`src/rtl/uart_pkg.sv`:
```
// Shared UART definitions: receiver state encoding, bit-timing helpers and
// default clock/baud constants.
package uart_pkg;

  localparam int unsigned DEF_CLK_FREQ = 50_000_000;
  localparam int unsigned DEF_BAUD     = 115_200;

  typedef enum logic [2:0] {
    ST_IDLE,
    ST_START,
    ST_DATA,
    ST_STOP,
    ST_WAIT_IDLE
  } rx_state_e;

  function automatic int unsigned clks_per_bit(input int unsigned clk_freq,
                                               input int unsigned baud);
    return clk_freq / baud;
  endfunction

  function automatic int unsigned half_bit(input int unsigned clk_freq,
                                           input int unsigned baud);
    return clks_per_bit(clk_freq, baud) / 2;
  endfunction

endpackage

```
`src/rtl/sync_2ff.sv`:
```
// Two-flop synchronizer for a single asynchronous input bit; both flops reset
// to RST_VAL.
module sync_2ff #(
  parameter logic RST_VAL = 1'b1
) (
  input  logic clk,
  input  logic rst,
  input  logic d,
  output logic q
);

  logic ff1_q, ff1_d;
  logic ff2_q, ff2_d;

  always_comb begin
    ff1_d = d;
    ff2_d = ff1_q;
  end

  always_ff @(posedge clk) begin
    if (rst) begin
      ff1_q <= RST_VAL;
      ff2_q <= RST_VAL;
    end else begin
      ff1_q <= ff1_d;
      ff2_q <= ff2_d;
    end
  end

  assign q = ff2_q;

endmodule

```
`src/rtl/uart_cmd_rx.sv`:
```
// 8N1 UART command receiver: mid-bit sampling, holds the last good byte on cmd
// and reports bad stop bits (including line breaks) as a single frame_err.
module uart_cmd_rx
  import uart_pkg::*;
#(
  parameter int unsigned CLK_FREQ = DEF_CLK_FREQ,
  parameter int unsigned BAUD     = DEF_BAUD
) (
  input  logic       clk,
  input  logic       rst,
  input  logic       rx,
  output logic [7:0] cmd,
  output logic       cmd_valid,
  output logic       frame_err,
  output logic       busy
);

  localparam int unsigned CLKS = clks_per_bit(CLK_FREQ, BAUD);
  localparam int unsigned HALF = half_bit(CLK_FREQ, BAUD);
  localparam int unsigned TW   = $clog2(CLKS + 1);

  localparam logic [TW-1:0] HALF_M1 = TW'(HALF - 1);
  localparam logic [TW-1:0] CLKS_M1 = TW'(CLKS - 1);

  logic rx_s;

  rx_state_e     state_q, state_d;
  logic [TW-1:0] timer_q, timer_d;
  logic [2:0]    bit_idx_q, bit_idx_d;
  logic [7:0]    shift_q, shift_d;
  logic [7:0]    cmd_q, cmd_d;
  logic          cmd_valid_q, cmd_valid_d;
  logic          frame_err_q, frame_err_d;
  logic          busy_q, busy_d;
  logic [1:0]    settle_q, settle_d;
  logic          armed_q, armed_d;

  sync_2ff #(
    .RST_VAL(1'b1)
  ) u_sync (
    .clk(clk),
    .rst(rst),
    .d  (rx),
    .q  (rx_s)
  );

  always_comb begin
    state_d     = state_q;
    timer_d     = '0;
    bit_idx_d   = bit_idx_q;
    shift_d     = shift_q;
    cmd_d       = cmd_q;
    cmd_valid_d = 1'b0;
    frame_err_d = 1'b0;

    // The synchronizer's reset value looks like an idle line; only trust rx_s
    // once both flops hold real samples, and arm start detection only after a
    // genuine high so a line held low across reset is not taken as a start.
    settle_d = (settle_q == 2'd2) ? settle_q : settle_q + 2'd1;
    armed_d  = armed_q | ((settle_q == 2'd2) & rx_s);

    case (state_q)
      ST_IDLE: begin
        if (armed_q && !rx_s) begin
          state_d = ST_START;
        end
      end

      ST_START: begin
        if (timer_q == HALF_M1) begin
          if (rx_s) begin
            state_d = ST_IDLE;
          end else begin
            state_d   = ST_DATA;
            bit_idx_d = '0;
          end
        end else begin
          timer_d = timer_q + 1'b1;
        end
      end

      ST_DATA: begin
        if (timer_q == CLKS_M1) begin
          shift_d[bit_idx_q] = rx_s;
          if (bit_idx_q == 3'd7) begin
            state_d   = ST_STOP;
            bit_idx_d = '0;
          end else begin
            bit_idx_d = bit_idx_q + 3'd1;
          end
        end else begin
          timer_d = timer_q + 1'b1;
        end
      end

      ST_STOP: begin
        if (timer_q == CLKS_M1) begin
          if (rx_s) begin
            state_d     = ST_IDLE;
            cmd_d       = shift_q;
            cmd_valid_d = 1'b1;
          end else begin
            state_d     = ST_WAIT_IDLE;
            frame_err_d = 1'b1;
          end
        end else begin
          timer_d = timer_q + 1'b1;
        end
      end

      ST_WAIT_IDLE: begin
        if (rx_s) begin
          state_d = ST_IDLE;
        end
      end

      default: begin
        state_d = ST_IDLE;
      end
    endcase

    busy_d = (state_d != ST_IDLE);
  end

  always_ff @(posedge clk) begin
    if (rst) begin
      state_q     <= ST_IDLE;
      timer_q     <= '0;
      bit_idx_q   <= '0;
      shift_q     <= '0;
      cmd_q       <= '0;
      cmd_valid_q <= 1'b0;
      frame_err_q <= 1'b0;
      busy_q      <= 1'b0;
      settle_q    <= '0;
      armed_q     <= 1'b0;
    end else begin
      state_q     <= state_d;
      timer_q     <= timer_d;
      bit_idx_q   <= bit_idx_d;
      shift_q     <= shift_d;
      cmd_q       <= cmd_d;
      cmd_valid_q <= cmd_valid_d;
      frame_err_q <= frame_err_d;
      busy_q      <= busy_d;
      settle_q    <= settle_d;
      armed_q     <= armed_d;
    end
  end

  assign cmd       = cmd_q;
  assign cmd_valid = cmd_valid_q;
  assign frame_err = frame_err_q;
  assign busy      = busy_q;

endmodule

```
`config.mk`:
```
export PLATFORM = ihp-sg13g2
export DESIGN_NAME = uart_cmd_rx
export DESIGN_NICKNAME = d
export VERILOG_FILES = /design/src/rtl/uart_pkg.sv /design/src/rtl/sync_2ff.sv /design/src/rtl/uart_cmd_rx.sv
export SDC_FILE = /design/constraint.sdc
export NUM_CORES = 1
export LEC_CHECK = 0
export BUFFER_PORTS_ARGS = -buffer_cell sg13g2_buf_4
export CAP_MARGIN = 30
export CORE_MARGIN = 20
export CORE_UTILIZATION = 45
export DETAILED_ROUTE_END_ITERATION = 16
export PLACE_DENSITY = 0.71
export SYNTH_ARGS = -nofsm -noshare
export SYNTH_HDL_FRONTEND = slang
export SYNTH_SLANG_ARGS = --single-unit
```
`constraint.sdc`:
```
create_clock -name clk -period 1.9 [get_ports clk]
set_input_delay 0.475 -clock clk [delete_from_list [all_inputs] [get_ports clk]]
set_output_delay 0.475 -clock clk [all_outputs]
set_load 0.03 [all_outputs]
```
Word-level counts from Yosys, hierarchy flattened
Cells that the tools add are included.
{"block": "word_totals", "register_bits": 39, "input_bits": 3, "out_inout_bits": 11}
{"block": "op_classes", "n_addsub": 3, "n_reduce_logical": 11, "magnitude_cmp": 2, "n_eq_ne": 11, "bitwise_logic": 4, "muxes": 22}
{"operator": "$mux W3", "n": 11}
{"operator": "$mux W9", "n": 2}
{"operator": "$pmux W9 S2", "n": 1}
{"operator": "$pmux W3 S5", "n": 1}
{"operator": "$add A9 B1 Y9 const B", "n": 1}
{"operator": "$eq A9 B8 Y1 const B", "n": 1}
{"operator": "$eq A9 B9 Y1 const B", "n": 1}
{"operator": "$bwmux W8", "n": 1}
{"operator": "$eq A3 B2 Y1 const B", "n": 2}
{"operator": "$eq A3 B3 Y1 const B", "n": 2}
{"operator": "$ne A2 B2 Y1 const B", "n": 3}
{"operator": "$pmux W3 S2", "n": 1}
{"operator": "$lt A3 B4 Y1 const B", "n": 1}
{"operator": "$reduce_and A4 Y1", "n": 1}
{"operator": "$add A3 B1 Y3 const B", "n": 1}
{"operator": "$demux W1 S3", "n": 1}
{"operator": "$eq A3 B1 Y1 const B", "n": 1}
{"operator": "$ge A3 B1 Y1 const B", "n": 1}
{"operator": "$logic_not A3 Y1", "n": 1}
{"operator": "$mux W1", "n": 3}
{"operator": "$reduce_and A3 Y1", "n": 1}
{"operator": "$reduce_bool A3 Y1", "n": 1}
{"operator": "$reduce_or A3 Y1", "n": 1}
{"operator": "$add A2 B1 Y2 const B", "n": 1}
{"operator": "other kinds (10)", "n": 12}

Logic depth before layout (Yosys ltp)
Gate-level depths: netlist of run 1.
{"block": "depth", "ltp_word": 5, "mapped_depth": 7}

Cells and area by module
A second synthesis of run 1 with hierarchy kept.
{"block": "hier_totals", "hier_cells": 191, "hier_area_um2": 3460.0}
{"module": "uart_cmd_rx", "n_inst": 1, "area_per_inst_um2": 3336.6, "cells_each": 186}
{"module": "sync_2ff", "n_inst": 1, "area_per_inst_um2": 123.4, "cells_each": 5}

Worst setup path after synthesis of run 1
No wires, ideal clock.
{"block": "synth_path", "kind": "register -> register", "start": "register timer_q[0]", "end": "register cmd_q[0] (netlist: cmd[0])", "path_stages_with_launch": 8, "path_slack_ns": 0.737, "n_path_buf": 2, "required_time_ns": 1.775, "setup_ns": 0.125, "arrival_time_ns": 1.038, "path_cell_list": "dfrbpq_1 > nor2b_2 > and4_1 > buf_2 > nand4_1 > buf_4 > mux2_1 > nor2b_1"}
{"block": "synth_via", "elab_chain_len": 2}
{"item": "start: declaration", "line": "uart_cmd_rx.sv:28", "rtl": "logic [TW-1:0] timer_q, timer_d;"}
{"item": "start signal: assignment", "line": "uart_cmd_rx.sv:139", "rtl": "timer_q <= timer_d;"}
{"item": "$eq A9 B9 Y1", "line": "uart_cmd_rx.sv:97", "rtl": "if (timer_q == CLKS_M1) begin"}
{"item": "$reduce_and A3 Y1 (no line)"}
{"item": "end signal: assignment", "line": "uart_cmd_rx.sv:142", "rtl": "cmd_q <= cmd_d;"}
{"item": "end: declaration", "line": "uart_cmd_rx.sv:31", "rtl": "logic [7:0] cmd_q, cmd_d;"}
Every way passes these cells.
A chain may end at the register's enable or synchronous reset.

Worst setup path in the final report of run 1
{"block": "layout_path", "start": "register timer_q[0]", "end": "register cmd_q[6] (netlist: cmd[6])"}
The elaborated chain is that of the path after synthesis.

==> results.md, run 1 <==
- WL final: 5130 µm
- Crit-path max FO: 8
- DR pass1 iterations: 4
- Fin cells: 260
- Comb pwr share: 0.024
- Final Hold Viols: 0
- # diodes: 0
- Cell taking the most area after synthesis: dfrbpq_1
- Post-CTS setup buffer count: 0
- Largest net degree at the start of global routing: 9
- Switching portion of total power: 0.136
- Synth-to-layout area growth: 17.7%
- Critical Path Max Stage Delay: around 0.26 ns
- Clk buf depth: 2
- Hold-fix buffers, CTS: 0
- Worst Path Arrival: about 1.5 ns
- IO Count: 14
- FF/Latch Area: about 1900 µm²
- Crit-path slowest cell: dfrbpq_1
- Leak: roughly 220 nW
- NetSw: 0.206 mW
- Full die area: 16400 µm²
- Footprint of the multi-input gates: about 1500 µm²
- H-tree depth: 3
- Port bufs: 13
- Mapped Cells: around 200
- Max_cap viols: 0
- N_taps: 0
- CTS root buffer: buf_4
- Clock power share: 0.231
- #FFs+latches synth: 39
- Worst-Margin Slew: 0.290 ns
- Vias in the first global route: 1534
- Area share of the largest cell type after synthesis: 0.546
- First-pass GRT wire length: approximately 8700 µm
- FF-to-FF Start: timer_q[0]
- # placed instances: 250
- Crit-path leading delay family: simple AND/OR/NAND/NOR gates
- Count of cell types in the netlist: 31
- WP buf/inv: 1
- Post-DR vias/cell: around 5.5
- Critical path type: register to register
- Tot GR Track Use: 0.0487
- Die H: around 130 µm
- Crit path time final: 1.42 ns
- CTS Buf Count: 9
- Sink Count: 39
- Metal4 Wirelength: 120 µm
- RSZ-0062 raised after global routing: no
- Filler cells: about 400
- Internal power: 1.31 mW
- RD Place Congestion: about 0.46
- Share of cells above drive strength 1: 0.108
- Vias post-DR: 1442
- Status: completed
- DP HPWL: ~4000 µm
- Critical path, cell by cell: nor2b_2 > and4_1 > nand4_1 > buf_1 > mux2_1 > nor2b_1
- Worst skew pair latency: about 0.23 ns
- Capturing element type of the critical path: register
- Routed WL per cell: approximately 20 µm
- Mapped cell area: about 3500 µm²
- DRT iter0 DRCs: between 70 and 80
- Core footprint: between 7000 and 8000 µm²
- CTS tree: done
- Setup TNS: 0 ns
- Effective utilization at floorplan: 0.479
- Clock Skew: ~0.0041 ns
- Hold Path End: u_sync.q
- CP Launch Type: register
- Site Rows: 22
- Max Freq: around 0.70 GHz
- Post-CTS Resized: 0
- Initial antenna violation count: 0
- Worst-path clk slew: about 0.040 ns
- Grt ovf: 0
- Hold Path Cell Cnt: 1
- Nets: 264
- Worst Hold Slack: 0.288 ns
- Area contributors post-synth: dfrbpq_1 (55%), a21oi_1 (4.1%), mux2_1 (4.1%)
- Slew headroom: 0.884
- Cells on worst reg2reg path: 6
- R2R Path End: cmd[6]
- # DRC: 0
- Period utilisation layout: 0.748
- Fin. max-slew vios: 0
- Yosys warning total: 1
- Flop-to-flop setup slack: 0.48 ns
- Sequential fraction of design power: 0.745
- Post-synthesis sequential area ratio: 0.546
- WP data required: roughly 2.0 ns
- Hold Crit Class: register to register
- Setup violators final: 0
- Max-fanout violation count: 0
- Power per cell area: between 300 and 400 nW/µm²
- Hold path start: u_sync.ff1_q
- Syn Area/Cell: ~18 µm²
- VDD IR max: slightly below 3 mV
- Wl on Metal2: 2480 µm
- Die width: 128 µm
- Antenna-violating nets left: 0
- Metal3 wire len: 2530 µm
[cell usage after synthesis]
cell	number
nand2b_1	7
inv_1	4
or4_1	3
a21oi_1	16
nor2_2	1
xor2_1	5
buf_2	1
or2_1	4
nor4_1	3
o21ai_1	14
buf_1	5
and3_1	1
dfrbpq_1	39
a221oi_1	2
nand2_1	7
nor2b_2	2
nor2b_1	12
nand3b_1	1
or3_1	2
nor3_1	6
buf_4	1
mux2_1	8
and4_1	3
nor2_1	20
a22oi_1	1
tiehi	1
nor4_2	3
nand4_1	6
and2_1	3
nand3_1	10
xnor2_1	4
[sequential cells by signal, summed over array words and instances, names as in the netlist, 2 cells and up]
register   flops
bit_idx_q      3
cmd            8
settle_q       2
shift_q        8
state_q        3
timer_q        9
[kinds of logic after synthesis]
logic type                Yosys count  share of synthesized area
buffers and inverters              11                     0.0233
and+or+nand+nor                    94                      0.261
AOI/OAI and AO/OA                  33                     0.0891
DFF                                39                      0.546
muxes                               8                     0.0415
xor gates and xnor gates            9                     0.0373
other                               1                    0.00207
[worst max-delay path by stage]
stage	startpoint	to	slack (ns)	cells after the start
floorplan	timer_q[0]	cmd[0]	0.74	7
global placement	timer_q[5]	cmd[6]	0.52	6
detailed placement	timer_q[0]	cmd[6]	0.48	6
CTS	timer_q[0]	cmd[6]	0.47	6
global route	timer_q[0]	cmd[6]	0.35	6
finish	timer_q[0]	cmd[6]	0.48	6
[cells in the final DEF, fill, tap and decap left out, types with 4 or more instances in the layout]
cell / instances
xnor2_1: 4
or2_1: 4
tiehi: 39
dfrbpq_1: 39
xor2_1: 5
mux2_1: 8
buf_4: 22
o21ai_1: 14
nand2b_1: 7
a21oi_1: 16
nor3_1: 6
buf_1: 11
nor2_1: 20
nand3_1: 10
nand2_1: 7
nand4_1: 6
inv_1: 5
nor2b_1: 12
[power groups by stage]
stage	logic [mW]	registers, mW	clock network [mW]
after global placement	0.0342	1.14	0
after global routing	0.0420	1.13	0.397
after CTS	0.0358	1.13	0.366
final	0.0364	1.13	0.350
after floorplan	0.0264	1.14	0
after detailed placement	0.0359	1.14	0
[through the flow]
stage | cell area [µm²] | util | setup slack [ns] | power (mW)
after global placement | 3990 | 0.546 | 0.520 | 1.18
final | 4120 | 0.564 | 0.479 | 1.52
after detailed placement | 3990 | 0.546 | 0.482 | 1.18
after CTS | 4120 | 0.564 | 0.471 | 1.53
after floorplan | 3780 | - | 0.737 | 1.17
after global routing | 4120 | 0.564 | 0.346 | 1.57
[metal layers]
layer	global-route usage	part of all wire	up-vias
Metal2	0.115	0.48	609
Metal1	-	-	814
Metal5	0	0	-
Metal4	0.00116	0.023	0
Metal3	0.0827	0.49	19
[cell type report]
class,count,area share
clock buffers,9,0.0317
clock inverters,1,0.00132
inverters,4,0.00528
multi-input cells,144,0.364
flip-flops and latches,39,0.463
tie cells,39,0.0687
repair buffers,24,0.0651
No activity file was read; power rests on OpenSTA's default activity.
==> run 2: changes to the inputs <==
--- a/config.mk
+++ b/config.mk
@@ -5,12 +5,13 @@
 export SDC_FILE = /design/constraint.sdc
 export NUM_CORES = 1
 export LEC_CHECK = 0
+export ABC_AREA = 1
 export BUFFER_PORTS_ARGS = -buffer_cell sg13g2_buf_4
 export CAP_MARGIN = 30
 export CORE_MARGIN = 20
 export CORE_UTILIZATION = 45
 export DETAILED_ROUTE_END_ITERATION = 16
-export PLACE_DENSITY = 0.71
+export PLACE_DENSITY = 0.74
 export SYNTH_ARGS = -nofsm -noshare
 export SYNTH_HDL_FRONTEND = slang
 export SYNTH_SLANG_ARGS = --single-unit
==> constraint.sdc (replaced) <==
create_clock -name clk -period 1.2 [get_ports clk]
set_input_delay 0.3 -clock clk [delete_from_list [all_inputs] [get_ports clk]]
set_output_delay 0.3 -clock clk [all_outputs]
set_load 0.03 [all_outputs]
==> run 2 against run 1 <==
Die area increased by 1.7%. Critical path depth rose by 2. Critical path type unchanged. Clock-buffer cell count unchanged. Final area increased by 3.9%. Highest routed layer unchanged. Clock skew about the same. Sequential power increased by 57%. Combinational power up 36%. Fmax is 28% higher. Via count grew 12%. Sequential cell count is the same.
==> results.md, run 2 <==
- RSZ-0062 raised after global routing: no (unchanged)
- Hold Crit Class: input pin to register (was register to register)
- RD Place Congestion: 0.464 (was 0.463)
- Critical path type: register to register (unchanged)
- Wl on Metal2: 2810 µm (was 2480 µm)
- # diodes: 0 (unchanged)
- R2R Path End: bit_idx_q[2] (was cmd[6])
- Critical path, cell by cell: nand2_1 > inv_1 > nand2_1 > nor2_1 > nand3_1 > nand2_2 > a21oi_1 > nor2_1 (was nor2b_2 > and4_1 > nand4_1 > buf_1 > mux2_1 > nor2b_1)
- Hold path start: rx (was u_sync.ff1_q)
- FF-to-FF Start: timer_q[3] (was timer_q[0])
- Capturing element type of the critical path: register (unchanged)
- VDD IR max: 3.36 mV (was 2.96 mV)
- Crit-path slowest cell: dfrbpq_1 (unchanged)
- Area contributors post-synth: dfrbpq_1 (53%), nor2_1 (7.9%), nor3_1 (7.3%) (was dfrbpq_1 (55%), a21oi_1 (4.1%), mux2_1 (4.1%))
- Crit path time final: 1.11 ns (was 1.42 ns)
- Flop-to-flop setup slack: 0.09 ns (was 0.48 ns)
- Sink Count: 39 (unchanged)
- Yosys warning total: 1 (unchanged)
- Mapped Cells: 243 (was 195)
- Max_cap viols: 0 (unchanged)
- DRT iter0 DRCs: 66 (was 73)
- Initial antenna violation count: 0 (unchanged)
- Cell taking the most area after synthesis: dfrbpq_1 (unchanged)
- Leak: 211 nW (was 216 nW)
- Syn Area/Cell: 14.8 µm² (was 18.0 µm²)
- Post-DR vias/cell: 5.17 (was 5.55)
- Max-fanout violation count: 0 (unchanged)
- Crit-path leading delay family: simple AND/OR/NAND/NOR gates (unchanged)
- #FFs+latches synth: 39 (unchanged)
- Worst skew pair latency: 0.23 ns (about the same)
- CTS root buffer: buf_4 (unchanged)
- Status: completed (unchanged)
- Die H: 129 µm (was 128 µm)
- Synth-to-layout area growth: 19.3% (was 17.7%)
- H-tree depth: 3 (unchanged)
- Critical Path Max Stage Delay: 0.24 ns (was 0.26 ns)
- Die width: 129 µm (was 128 µm)
- Full die area: 16700 µm² (was 16400 µm²)
- DR pass1 iterations: 4 (unchanged)
- Vias in the first global route: 1634 (was 1534)
- Grt ovf: 0 (unchanged)
- Worst-Margin Slew: 0.177 ns (was 0.290 ns)
- Ys flop type: dfrbpq_1 (unchanged)
- Hold Path End: u_sync.ff1_q (was u_sync.q)
- Synth cell count leaders: dfrbpq_1 (39), nor2_1 (39), nand2_1 (36) (was dfrbpq_1 (39), nor2_1 (20), a21oi_1 (16))
- Largest net degree at the start of global routing: 9 (unchanged)
- Area share of the largest cell type after synthesis: 0.532 (was 0.546)
- Most frequent cells in the layout: nor2_1 (39), dfrbpq_1 (39), tiehi (39) (was dfrbpq_1 (39), tiehi (39), buf_4 (22))
- IO Count: 14 (unchanged)
- Vias post-DR: 1614 (was 1442)
- Tot GR Track Use: 0.0482 (was 0.0487)
- Power per cell area: 555 nW/µm² (was 368 nW/µm²)
- Worst Path Arrival: 1.21 ns (was 1.52 ns)
- Worst setup path start: timer_q[3] (was timer_q[0])
- CTS tree: done (unchanged)
- Metal3 wire len: 2490 µm (was 2530 µm)
- Core footprint: 7380 µm² (was 7300 µm²)
- Post-synthesis sequential area ratio: 0.532 (was 0.546)
- CP Launch Type: register (unchanged)
- WL final: 5380 µm (was 5130 µm)
- Max Freq: 0.899 GHz (was 0.704 GHz)
- Cells on worst reg2reg path: 8 (was 6)
- Filler cells: 412 (was 399)
- Pwr Total: 2.38 mW (was 1.52 mW)
- N_taps: 0 (unchanged)
- DP HPWL: 4290 µm (was 3960 µm)
- Routed WL per cell: 17.2 µm (was 19.7 µm)
- CTS Buf Count: 9 (unchanged)
- # DRC: 0 (unchanged)
- Metal4 Wirelength: 74 µm (was 120 µm)
- First-pass GRT wire length: 8860 µm (was 8670 µm)
- Clk buf depth: 2 (unchanged)
- Worst-path clk slew: 0.04 ns (about the same)
- Slew headroom: 0.929 (was 0.884)
- WP buf/inv: 1 (unchanged)
- Hold Path Cell Cnt: 2 (was 1)
- WP data required: 1.30 ns (was 2.00 ns)
- Worst setup margin: 0.0882 ns (was 0.479 ns)
- Max reg flops: 9 (unchanged)
- Share of cells above drive strength 1: 0.135 (was 0.108)
- Worst slack at placement: 0.0342 ns (was 0.482 ns)
- Crit-path max FO: 5 (was 8)
- Setup TNS: 0 ns (unchanged)
- Nets: 316 (was 264)
- Top reg by flops: timer_q (unchanged)
- Count of cell types in the netlist: 24 (was 31)
- Effective utilization at floorplan: 0.486 (was 0.479)
- Period utilisation layout: 0.927 (was 0.748)
- Site Rows: 22 (unchanged)
- Mapped cell area: 3590 µm² (was 3500 µm²)
- Antenna-violating nets left: 0 (unchanged)
- Port bufs: 13 (unchanged)
- Fin. max-slew vios: 0 (unchanged)
- Final Hold Viols: 0 (unchanged)
- Clock Skew: 0.00361 ns (was 0.00406 ns)
- Setup violators final: 0 (unchanged)
## run 2: cell count changes in the layout (fill, tap and decap cells not counted), sizes merged, moves of 8 or more
cell   change
mux2       -8
inv       +27
nor3      +23
nor2      +24
a21oi     -12
o21ai      -8
nand2     +33
## run 2: kinds of logic (layout without fill, tap and decap cells)
logic type	after synthesis	after routing	share of synthesized area
AO/OA/AOI/OAI	13	13	0.0354
XOR/XNOR	5	5	0.0202
buffers and inverters	37	68	0.0642
flip-flops	39	39	0.532
other	1	39	0.00202
AND/OR/NAND/NOR	148	148	0.346
## run 2: what timing repair did
item	in CTS	in global routing
setup buffers	0	3
resized for setup	0	1
endpoints found under the setup margin	0	15
hold buffers	0	0
## run 2: worst max-delay path by stage
stage / endpoint / cells after the start
2_1_floorplan: shift_q[0] / 8
3_3_place_gp: bit_idx_q[2] / 6
3_5_place_dp: bit_idx_q[2] / 6
4_1_cts: bit_idx_q[2] / 6
5_1_grt: shift_q[5] / 10
6_report: bit_idx_q[2] / 8
## run 2: per-layer routing
layer   vias to the layer above  part of all wire  GRT usage
Metal1                      913                 -          -
Metal2                      687              0.52      0.115
Metal3                       14              0.46     0.0815
Metal4                        0             0.014          0
Metal5                        -                 0          0
## run 2: area by class of cell
type	instances	area (µm²)	area share
Multi-Input combinational cell	166	1450	0.338
Sequential cell	39	1910	0.446
Inverter	31	181	0.0424
Tie cell	39	283	0.0661
Clock inverter	1	5.44	0.00127
Timing Repair Buffer	27	323	0.0754
Clock buffer	9	131	0.0305
## run 2: worst register-to-register path: stages, from the launching register on
cell      delay (ns)
dfrbpq_1        0.24
nand2_1         0.11
inv_1           0.06
nand2_1         0.06
nor2_1          0.09
nand3_1         0.17
nand2_2         0.11
a21oi_1         0.08
nor2_1          0.07
## run 2: power breakdown
group	total, mW	switching, mW	internal (mW)
combinational	0.0496	0.0347	0.0149
clock	0.552	0.276	0.277
sequential	1.77	0.00737	1.77
total	2.38	0.318	2.06
## run 2: stage by stage
stage / cells / util / hold slack [ns] / cell area [µm²]
after detailed placement: 299 / 0.553 / 0.270 / 4090
after CTS: 309 / 0.572 / 0.222 / 4220
after global routing: 312 / 0.580 / 0.211 / 4280
after floorplan: 281 / - / 0.253 / 3860
after global placement: 299 / 0.553 / 0.255 / 4090
final: 312 / 0.580 / 0.228 / 4280
